<file path="src/rtl/path_payoff_accum.sv">
// rtl/path_payoff_accum.sv - European call/put payoff accumulator over a fixed number of simulated paths
module path_payoff_accum #(
    parameter int DATA_W     = 12,
    parameter int STEPS      = 16,
    parameter int PATHS_LOG2 = 8,
    localparam int ACC_W     = DATA_W + PATHS_LOG2
) (
    input  logic                  clk,
    input  logic                  rst,
    input  logic                  start,
    input  logic [DATA_W-1:0]     strike,
    input  logic                  is_put,
    input  logic                  in_valid,
    input  logic [DATA_W-1:0]     in_path,
    output logic                  busy,
    output logic                  done,
    output logic [ACC_W-1:0]      sum,
    output logic [DATA_W-1:0]     mean,
    output logic [PATHS_LOG2:0]   path_cnt
);

    localparam int SW = (STEPS > 1) ? $clog2(STEPS) : 1;
    localparam logic [SW-1:0] LAST_STEP = SW'(STEPS - 1);
    localparam logic [PATHS_LOG2:0] LAST_PATH = (PATHS_LOG2 + 1)'((1 << PATHS_LOG2) - 1);

    typedef enum logic [1:0] {IDLE, RUN, DONE} state_t;

    state_t            state;
    logic [SW-1:0]     step_cnt;
    logic [DATA_W-1:0] k_q;
    logic              put_q;
    logic [DATA_W-1:0] payoff;

    // Payoff of the current sample; only consumed on the terminal step of a path.
    always_comb begin
        payoff = '0;
        if (put_q) begin
            if (k_q > in_path) payoff = k_q - in_path;
        end else begin
            if (in_path > k_q) payoff = in_path - k_q;
        end
    end

    always_ff @(posedge clk) begin
        if (rst) begin
            state    <= IDLE;
            busy     <= 1'b0;
            done     <= 1'b0;
            sum      <= '0;
            path_cnt <= '0;
            step_cnt <= '0;
            k_q      <= '0;
            put_q    <= 1'b0;
        end else begin
            case (state)
                IDLE, DONE: begin
                    // A sample arriving alongside start belongs to no run.
                    if (start) begin
                        k_q      <= strike;
                        put_q    <= is_put;
                        sum      <= '0;
                        path_cnt <= '0;
                        step_cnt <= '0;
                        busy     <= 1'b1;
                        done     <= 1'b0;
                        state    <= RUN;
                    end
                end
                RUN: begin
                    if (in_valid) begin
                        if (step_cnt == LAST_STEP) begin
                            step_cnt <= '0;
                            sum      <= sum + ACC_W'(payoff);
                            path_cnt <= path_cnt + 1'b1;
                            if (path_cnt == LAST_PATH) begin
                                busy  <= 1'b0;
                                done  <= 1'b1;
                                state <= DONE;
                            end
                        end else begin
                            step_cnt <= step_cnt + 1'b1;
                        end
                    end
                end
                default: state <= IDLE;
            endcase
        end
    end

    assign mean = sum[ACC_W-1:PATHS_LOG2];

endmodule

</file>
<file path="config.mk">
export PLATFORM = asap7
export DESIGN_NAME = path_payoff_accum
export DESIGN_NICKNAME = d
export VERILOG_FILES = /design/src/rtl/path_payoff_accum.sv
export SDC_FILE = /design/constraint.sdc
export NUM_CORES = 1
export LEC_CHECK = 0
export BUFFER_PORTS_ARGS = -buffer_cell BUFx2_ASAP7_75t_R
export CAP_MARGIN = 25
export CORE_UTILIZATION = 40
export CORNER = WC
export DETAILED_ROUTE_END_ITERATION = 10
export PLACE_DENSITY = 0.7
export SKIP_LAST_GASP = 1
export SLEW_MARGIN = 20
export SYNTH_ARGS = -nofsm -noshare
export SYNTH_HDL_FRONTEND = slang
export SYNTH_SLANG_ARGS = --single-unit
</file>
<file path="constraint.sdc">
# times in ps, capacitances in fF
create_clock -name clk -period 1190 [get_ports clk]
set_clock_uncertainty 15 [all_clocks]
set_input_delay 238 -clock clk [delete_from_list [all_inputs] [get_ports clk]]
set_output_delay 238 -clock clk [all_outputs]
set_load 5 [all_outputs]
</file>
==> summary.txt, run 1 <==
Synthesis
  – Most frequent cell after synthesis: INVx1
  – Yosys reg bits: 50
  – Synth area leaders: DFFHQNx1, XNOR2x2, AND2x2, NAND2x1, OR3x1
  – Register area share after synthesis: 0.209
  – Post-synth top area share: 0.209
  – Synth area leader: DFFHQNx1
  – Syn_nets: between 600 and 700
  – Ys Warns: 1
  – Post-synthesis async set-or-reset flop share: 0
  – Distinct cells, synth: 51
  – Mapped Cells: ~570
  – Post-synth top cells: INVx1, DFFHQNx1, BUFx2
  – Most used DFF post-synth: DFFHQNx1
  – Cell Area, Synth: between 60 and 70 um^2
  – Avg Cell Area, Syn: ~0.12 um^2

Place
  – Area post-placement: ~74 um^2
  – Gpl congestion: approximately 0.55
  – Port Buf Inserts: 71
  – Final HPWL DP: ~1100 um

GRT
  – Vias in the first global route: roughly 4,900
  – GRT Util Overall: 0.0760
  – Congestion Overflow GR: 0
  – Largest net degree at the start of global routing: 27
  – First-pass GRT wire length: roughly 2300 um

Critical path
  – Worst R2R Path Depth: 19
  – Worst setup startpoint: in_path[0]
  – Startpoint Class: primary input
  – Critical path arrival: 1082 ps
  – Setup CP Type: primary input to register
  – Reg2Reg Launch Point: k_q[0]$_SDFFE_PP0P_
  – CP Max Fanout: 6
  – Req. time, crit path: 1249 ps
  – Setup crit end: sum[15]$_SDFFE_PP0P_
  – RR Endpoint: sum[15]$_SDFFE_PP0P_
  – FF-to-FF setup slack: approximately 210 ps
  – Worst setup EP type: register

Finish
  – Syn-to-layout area delta: 7.30%
  – N_diodes: 0
  – Layout cell share with drive strength beyond 1: 0.464
  – Final Util: 0.440
  – Design area: roughly 75 um^2
  – Nets: 639
  – Fill cell count: roughly 860

CTS
  – Hold_buf cts: 0
  – H-tree depth: 2
  – Worst-Skew Late Latency: approximately 94 ps
  – Worst-path clk slew: about 50 ps
  – CTS tree: done
  – Longest Clk Path Bufs: 2
  – Root Buffer: BUFx4
  – Post-CTS sizing: 0
  – CTS sink cnt: 50
  – Num CTS Buffers: 5
  – Setup Buffers After CTS: 0

Floorplan
  – Core Rows: 48
  – Area of the die: ~230 um^2
  – Die Ht: 15.2 um
  – Core region area: ~170 um^2
  – Starting Density: 0.410
  – Ports: just over 70
  – Die width: about 15 um

Detailed routing
  – M4 WL: approximately 130 um
  – Starting DRC count in detailed routing: 116
  – M2 wire length: 559 um
  – Wire per inst: a little over 2 um
  – ANT nets after route: 0
  – Vias: between 5,000 and 6,000
  – Post-Route WL: roughly 1400 um
  – M3 Routed Length: 701 um
  – Drt pass-1 iters: 4
  – Vias/cell: 7.27
  – DRC violations left: 0

Timing
  – Final setup TNS: 0 ps
  – Worst-Margin Slew: about 180 ps
  – Unrepaired setup endpoints after global routing: no
  – Max Slew Vio Count: 0
  – Final hold vios: 0
  – Setup-failing EPs final: 0
  – Minimum clock period: just over 1000 ps
  – Max Fclk: about 0.98 GHz
  – Max-Slew Margin vs Limit: 0.445
  – Crit share post-route: 0.860

Pwr
  – Net Sw Frac: 0.376
  – Logic pwr share: 0.449
  – Internal: around 0.074 mW
  – Net Sw Power: roughly 0.045 mW
  – LEAKAGE: 917 nW
  – Max VDD drop: 0.514 mV
  – Seq pwr share: 0.357
  – PD cells: between 1500 and 2000 mW/mm^2
  – Clock network fraction of total power: 0.194

Run
  – Total of max-cap violations: 0

Run status
  – Outcome: finished clean

Hold path
  – HP Class: register to register
[area by class of cell]
cell class | count | area, um^2 | area share
multi-input cells | 419 | 48.3 | 0.646
clock inverters | 3 | 0.569 | 0.00761
clock buffers | 5 | 0.510 | 0.00683
repair buffers | 77 | 5.61 | 0.0751
inverters | 54 | 2.36 | 0.0316
flip-flops and latches | 50 | 14.6 | 0.195
well taps | 96 | 2.80 | 0.0374
[power by group through the flow]
stage | Combinational [mW] | Clock [mW] | Sequential (mW)
finish | 0.0539 | 0.0233 | 0.0428
floorplan | 0.0507 | 0 | 0.0435
global route | 0.0563 | 0.0251 | 0.0430
detailed placement | 0.0537 | 0 | 0.0445
CTS | 0.0538 | 0.0240 | 0.0428
global placement | 0.0531 | 0 | 0.0444
[flip-flops by register name, indices dropped and copies added (netlist names)]
name	flops
step_cnt	4
path_cnt	9
done	1
busy	1
k_q	12
sum	20
put_q	1
state	2
[worst min path at each step]
| stage | start | end | cells past startpoint |
|---|---|---|---|
| 6_report | sum[4]$_SDFFE_PP0P_ | sum[4]$_SDFFE_PP0P_ | 1 |
| 5_1_grt | sum[4]$_SDFFE_PP0P_ | sum[4]$_SDFFE_PP0P_ | 1 |
| 4_1_cts | sum[4]$_SDFFE_PP0P_ | sum[4]$_SDFFE_PP0P_ | 1 |
| 3_5_place_dp | sum[4]$_SDFFE_PP0P_ | sum[4]$_SDFFE_PP0P_ | 1 |
| 3_3_place_gp | sum[4]$_SDFFE_PP0P_ | sum[4]$_SDFFE_PP0P_ | 1 |
| 2_1_floorplan | sum[4]$_SDFFE_PP0P_ | sum[4]$_SDFFE_PP0P_ | 1 |
[layout by cell type (no fill, tap or decap), types with 8 or more instances in the layout]
cell type	instances
AND2x2	35
AND3x1	25
AO21x1	23
AO221x1	9
AOI22x1	8
BUFx2	77
DFFHQNx1	50
INVx1	54
MAJx2	18
NAND2x1	35
NOR2x1	16
OA211x2	26
OA21x2	29
OAI21x1	18
OR2x2	17
OR3x1	35
OR4x1	8
XNOR2x2	29
XOR2x2	15
[metal layers]
metal | vias up | track usage | share of wire
M7 | - | 0 | 0
M1 | 2063 | - | -
M4 | 33 | 0.0225 | 0.088
M3 | 235 | 0.158 | 0.49
M5 | 0 | 0.0164 | 0.023
M6 | 0 | 0 | 0
M2 | 2786 | 0.170 | 0.39
[per-stage QoR]
step	hold slack [ps]	power, mW	std cells	worst slack, ps
3_5_place_dp	74.4	0.0981	696	68.2
3_3_place_gp	73.5	0.0975	696	84.9
2_1_floorplan	68.9	0.0942	574	71.5
4_1_cts	75.3	0.120	704	171
6_report	76.0	0.120	704	167
5_1_grt	81.8	0.124	704	133
[kinds of logic after synthesis]
| logic type | count (synthesis) | synth area share |
|---|---|---|
| simple gates | 197 | 0.267 |
| compound gates | 153 | 0.272 |
| buf+inv | 105 | 0.0971 |
| flops | 50 | 0.209 |
| xor+xnor | 48 | 0.111 |
| fa+ha+maj | 21 | 0.0427 |
[critical path: stages]
cell,delay (ps)
BUFx2,27
OR2x2,37
INVx1,20
FAx1,71
MAJx2,57
OA21x2,38
AND3x4,46
OR3x1,30
AO221x1,51
INVx1,22
FAx1,62
INVx1,32
NOR2x1,22
AOI221x1,36
OR5x1,84
NAND3x1,36
OAI21x1,34
AOI22x1,53
XNOR2x2,53
AND2x2,28
No activity file was read; power rests on OpenSTA's default activity.
==> inputs of run 2 (changes only) <==
Settings changed: CELL_PAD_IN_SITES_DETAIL_PLACEMENT from default to 0, CELL_PAD_IN_SITES_GLOBAL_PLACEMENT from default to 1, PLACE_DENSITY 0.7 to 0.83.
==> run 2 against run 1 <==
  * Sequential share of layout area is 0.12 points higher
  * Combinational power hardly changed
  * First-iteration DRC count is 10% higher
  * Critical path depth stayed put
  * Fmax is 1.0% lower
  * Non-clock buffer count is 1 lower
  * Via count is 0.57% lower
  * Wire length is 0.78% lower
  * Highest routed layer unchanged
  * Critical path type unchanged
  * Hold slack worse by 0.90 ps
  * Sequential cell count stayed put
==> summary.txt, run 2 (synthesized netlist as in run 1, its figures left out) <==
Run status
  – Outcome: finished clean

Critical path
  – FF-to-FF setup slack: ~210 ps
  – Worst R2R Path Depth: 19
  – Largest stage delay on the critical path: about 85 ps
  – Startpoint Class: primary input
  – Setup CP Type: primary input to register
  – Critical path, cell by cell: BUFx2 > NAND2x1 > INVx1 > FAx1 > INVx1 > MAJx2 > OAI21x1 > AO211x2 > AO221x1 > INVx1 > FAx1 > INVx1 > NOR2x1 > AOI221x1 > OR5x1 > NAND3x1 > OAI21x1 > AOI22x1 > XNOR2x2 > AND2x2
  – Worst setup EP type: register
  – CP Max Fanout: 6
  – RR Endpoint: sum[15]$_SDFFE_PP0P_
  – Critical path arrival: around 1100 ps
  – Req. time, crit path: ~1200 ps
  – Reg2Reg Launch Point: k_q[0]$_SDFFE_PP0P_
  – Critical-path top delay cell: OR5x1
  – CP most frequent cell: INVx1

Hold path
  – Min-Delay Endpoint: sum[4]$_SDFFE_PP0P_
  – Hold Crit Depth: 1
  – HP Class: register to register
  – Hold_sp: sum[4]$_SDFFE_PP0P_

Place
  – Port Buf Inserts: a little over 70
  – Placed Cells incl. Taps: 695
  – Pre-CTS setup slack: about 60 ps
  – Area post-placement: 73.6 um^2
  – Gpl congestion: about 0.55
  – Final HPWL DP: approximately 1100 um

Detailed routing
  – M4 WL: 132 um
  – Post-Route WL: about 1400 um
  – Vias/cell: between 7 and 8
  – M3 Routed Length: roughly 660 um
  – ANT nets after route: 0
  – DR top layer: M5
  – Drt pass-1 iters: 4
  – DRC violations left: 0
  – Vias: 5,088
  – Wire per inst: approximately 2.0 um
  – M2 wire length: roughly 570 um
  – Starting DRC count in detailed routing: between 100 and 150

GRT
  – Congestion Overflow GR: 0
  – First-pass GRT wire length: around 2200 um
  – Vias in the first global route: 4,666
  – GRT Util Overall: 0.0738
  – Largest net degree at the start of global routing: 27

Finish
  – Nets: between 600 and 700
  – Layout cell share with drive strength beyond 1: 0.462
  – Syn-to-layout area delta: 6.63%
  – Fin cells: 702
  – N_diodes: 0
  – Top flop regs: sum: 20 flops, k_q: 12 flops, path_cnt: 9 flops
  – Max reg flops: 20
  – Commonest cells after routing, fill and taps aside: BUFx2, INVx1, DFFHQNx1
  – Design area: approximately 74 um^2
  – Commonest non-fill, non-tap cell in the layout: BUFx2
  – Largest Register: sum
  – Final Util: 0.437

CTS
  – Hold_buf cts: 0
  – CTS tree: done
  – Worst-path clk slew: ~44 ps
  – Root Buffer: BUFx4
  – H-tree depth: 2
  – Post-CTS sizing: 0
  – Num CTS Buffers: 5
  – CTS sink cnt: 50
  – Setup Buffers After CTS: 0
  – Worst-Skew Late Latency: 88 ps
  – Longest Clk Path Bufs: 2

Pwr
  – Max VDD drop: between 0.5 and 0.6 mV
  – Overall power: 0.117 mW
  – LEAKAGE: between 900 and 1000 nW
  – PD cells: 1570 mW/mm^2

Timing
  – Final setup TNS: 0 ps
  – Worst-Margin Slew: roughly 180 ps
  – PnR worst setup slack: roughly 160 ps
  – Max Fclk: approximately 0.97 GHz
  – Unrepaired setup endpoints after global routing: no
  – Max Slew Vio Count: 0
  – Final hold vios: 0
  – Crit share post-route: 0.869
  – Hold slack: about 75 ps
  – Max-Slew Margin vs Limit: 0.440
  – Minimum clock period: 1034 ps
  – Setup-failing EPs final: 0

Floorplan
  – Die Ht: roughly 15 um
  – Starting Density: 0.410
  – Die width: roughly 15 um
  – Core Rows: between 40 and 50
  – Core region area: between 150 and 200 um^2
  – Area of the die: around 230 um^2
  – Ports: 72

Run
  – Total of max-cap violations: 0
[run 2: per-layer routing]
layer,global-route usage,up-vias
M1,-,2059
M2,0.173,2763
M3,0.144,234
M4,0.0247,32
M5,0.0173,0
M6,0,0
M7,0,-
[run 2: power by group]
| group | internal, mW | switching (mW) |
|---|---|---|
| logic | 0.0256 | 0.0274 |
| registers | 0.0405 | 0.00209 |
| clock network | 0.00673 | 0.0134 |
| total | 0.0729 | 0.0429 |
[run 2: worst max path at each step]
stage | startpoint | cells past startpoint | end | slack (ps)
after floorplan | in_path[0] | 21 | sum[10]$_SDFFE_PP0P_ | 72
after detailed placement | in_path[0] | 20 | sum[15]$_SDFFE_PP0P_ | 59
after global placement | in_path[0] | 20 | sum[10]$_SDFFE_PP0P_ | 78
after CTS | in_path[0] | 20 | sum[15]$_SDFFE_PP0P_ | 157
final | in_path[0] | 20 | sum[15]$_SDFFE_PP0P_ | 156
after global routing | in_path[0] | 20 | sum[15]$_SDFFE_PP0P_ | 124
[run 2: critical path: cells and delay by family]
kind	cells	cell delay, ps
compound gates	6	268
buf+inv	5	144
simple gates	5	201
fa+ha+maj	3	181
xor+xnor	1	53
[run 2: cell type report]
type                       count  area, um^2
fill                         857        95.8
multi-input combinational    419        48.3
sequential                    50        14.6
timing repair buffer          76        5.54
tap                           96        2.80
inverter                      54        2.36
clock buffer                   5       0.510
clock inverter                 2       0.175
==> inputs of run 3 (changes only) <==
Settings changed: GPL_TIMING_DRIVEN from default to 0.
==> run 3 against run 2 <==
  * Count of clock-buffer cells in the layout stayed put
  * Fmax is 11% lower
  * Core utilization is 2.3 points higher
  * Critical path type unchanged
  * Largest cell class unchanged
  * Sequential share of layout area is 1.0 points lower
  * Sequential cell count stayed put
  * Cell count is 6.0% higher
==> summary.txt, run 3 (synthesized netlist as in run 1, its figures left out) <==
Run status
  – Outcome: finished clean

CTS
  – Root Buffer: BUFx4
  – Setup Buffers After CTS: 0
  – H-tree depth: 2
  – Post-CTS sizing: 0
  – Worst-Skew Late Latency: 90 ps
  – CTS sink cnt: 50
  – Num CTS Buffers: 5
  – CTS tree: done
  – Hold_buf cts: 0
  – Worst-path clk slew: about 49 ps
  – Longest Clk Path Bufs: 2

Finish
  – Largest Register: sum
  – Commonest non-fill, non-tap cell in the layout: BUFx2
  – Nets: slightly below 700
  – Commonest cells after routing, fill and taps aside: BUFx2, INVx1, DFFHQNx1
  – Max reg flops: 20
  – Layout cell share with drive strength beyond 1: 0.497
  – Fill cell count: a little under 900
  – N_diodes: 0
  – Syn-to-layout area delta: 12.4%
  – Top flop regs: sum: 20 flops, k_q: 12 flops, path_cnt: 9 flops

Timing
  – PnR worst setup slack: 31.0 ps
  – Minimum clock period: 1159 ps
  – Setup-failing EPs final: 0
  – Final hold vios: 0
  – Unrepaired setup endpoints after global routing: no
  – Worst-Margin Slew: 158 ps
  – Max Fclk: around 0.86 GHz
  – Max-Slew Margin vs Limit: 0.506
  – Max Slew Vio Count: 0
  – Crit share post-route: 0.974

Place
  – Port Buf Inserts: between 60 and 70
  – Pre-CTS setup slack: -57.9 ps
  – Gpl congestion: between 0.5 and 0.6
  – Final HPWL DP: approximately 1200 um

Hold path
  – HP Class: register to register
  – Hold_sp: sum[4]$_SDFFE_PP0P_
  – Hold Crit Depth: 1

GRT
  – Congestion Overflow GR: 0
  – GR peak layer: M2
  – Routing usage on M2: 0.166
  – Grt M3 use: 0.158
  – Vias in the first global route: around 4,900
  – First-pass GRT wire length: roughly 2300 um
  – GRT Util Overall: 0.0753
  – M4 Use GR: 0.0227
  – Largest net degree at the start of global routing: 18

Critical path
  – Critical-path top delay cell: OR5x1
  – Setup CP Type: primary input to register
  – Startpoint Class: primary input
  – Req. time, crit path: about 1200 ps
  – Critical path, cell by cell: BUFx2 > NAND2x1 > INVx1 > FAx1 > INVx1 > MAJx2 > OAI21x1 > AOI211x1 > BUFx6f > AOI22x1 > INVx1 > FAx1 > INVx1 > NOR2x1 > AOI221x1 > OR5x1 > NAND3x1 > OA21x2 > AND3x2 > XNOR2x1 > AO32x1 > BUFx3
  – Critical path arrival: between 1000 and 1500 ps
  – Worst R2R Path Depth: 21
  – Worst setup EP type: register
  – Worst setup startpoint: in_path[0]
  – CP most frequent cell: INVx1
  – Largest stage delay on the critical path: roughly 86 ps
  – CP Max Fanout: 10
  – Reg2Reg Launch Point: k_q[0]$_SDFFE_PP0P_

Floorplan
  – Starting Density: 0.410
  – Ports: 72
  – Die width: ~15 um
  – Core Rows: 48
  – Area of the die: 231 um^2
  – Core region area: 170 um^2
  – Die Ht: between 15 and 20 um

Detailed routing
  – Post-Route WL: around 1400 um
  – Vias: ~5,300
  – Vias/cell: between 7 and 8
  – Starting DRC count in detailed routing: between 100 and 150
  – Wire per inst: between 1.5 and 2 um
  – DRC violations left: 0
  – Drt pass-1 iters: 4
  – ANT nets after route: 0

Pwr
  – PD cells: 1560 mW/mm^2
  – Overall power: 0.122 mW
  – Max VDD drop: 0.552 mV
  – LEAKAGE: between 1000 and 1500 nW

Run
  – Total of max-cap violations: 0
run 3: cell count changes in the layout (fill, tap and decap cells not counted), sizes merged:
cell / previous run / this run
BUF: 81 / 122
CKINVDC: 0 / 1
run 3: metrics by stage:
step / utilization / instances / TNS (ps) / cell area, um^2 / hold slack [ps]
finish: 0.460 / 744 / 0 / 78.3 / 75.4
CTS: 0.460 / 744 / 0 / 78.3 / 74.7
floorplan: - / 574 / 0 / 69.7 / 68.9
detailed placement: 0.454 / 736 / -215 / 77.3 / 73.5
global placement: 0.454 / 736 / -93.3 / 77.3 / 73.7
global route: 0.460 / 744 / 0 / 78.3 / 78.3
run 3: cell type report:
class / instances / area [um^2] / share of cell area
Timing Repair Buffer: 66 / 4.81 / 0.0615
Multi-Input combinational cell: 419 / 48.3 / 0.617
Clock buffer: 5 / 0.510 / 0.00652
Clock inverter: 3 / 0.496 / 0.00633
Sequential cell: 50 / 14.6 / 0.186
Inverter: 54 / 2.36 / 0.0302
Buffer: 51 / 4.40 / 0.0562
Tap cell: 96 / 2.80 / 0.0358
run 3: where the power goes:
part / total (mW) / switching, mW / internal (mW)
clock: 0.0224 / 0.0151 / 0.00730
combinational: 0.0578 / 0.0289 / 0.0280
sequential: 0.0420 / 0.00130 / 0.0405
run 3: routing by layer:
metal / vias to the layer above / routed length [um]
M3: 252 / 723
M4: 30 / 130
M1: 2141 / -
M2: 2904 / 553
M5: 0 / 32
M6: 0 / 0
M7: - / 0
run 3: path summary, 6_finish.rpt:
check	endpoint	slack, ps
max	sum[10]$_SDFFE_PP0P_	31
min	sum[4]$_SDFFE_PP0P_	75
max reg2reg	sum[10]$_SDFFE_PP0P_	82
min reg2reg	sum[4]$_SDFFE_PP0P_	75
run 3: worst max-delay path, delay by kind of cell:
kind	cells	cell delay, ps
and+or+nand+nor	5	231
buffers and inverters	7	246
adders and majority gates	3	194
AOI/OAI and AO/OA	6	267
xor gates and xnor gates	1	34
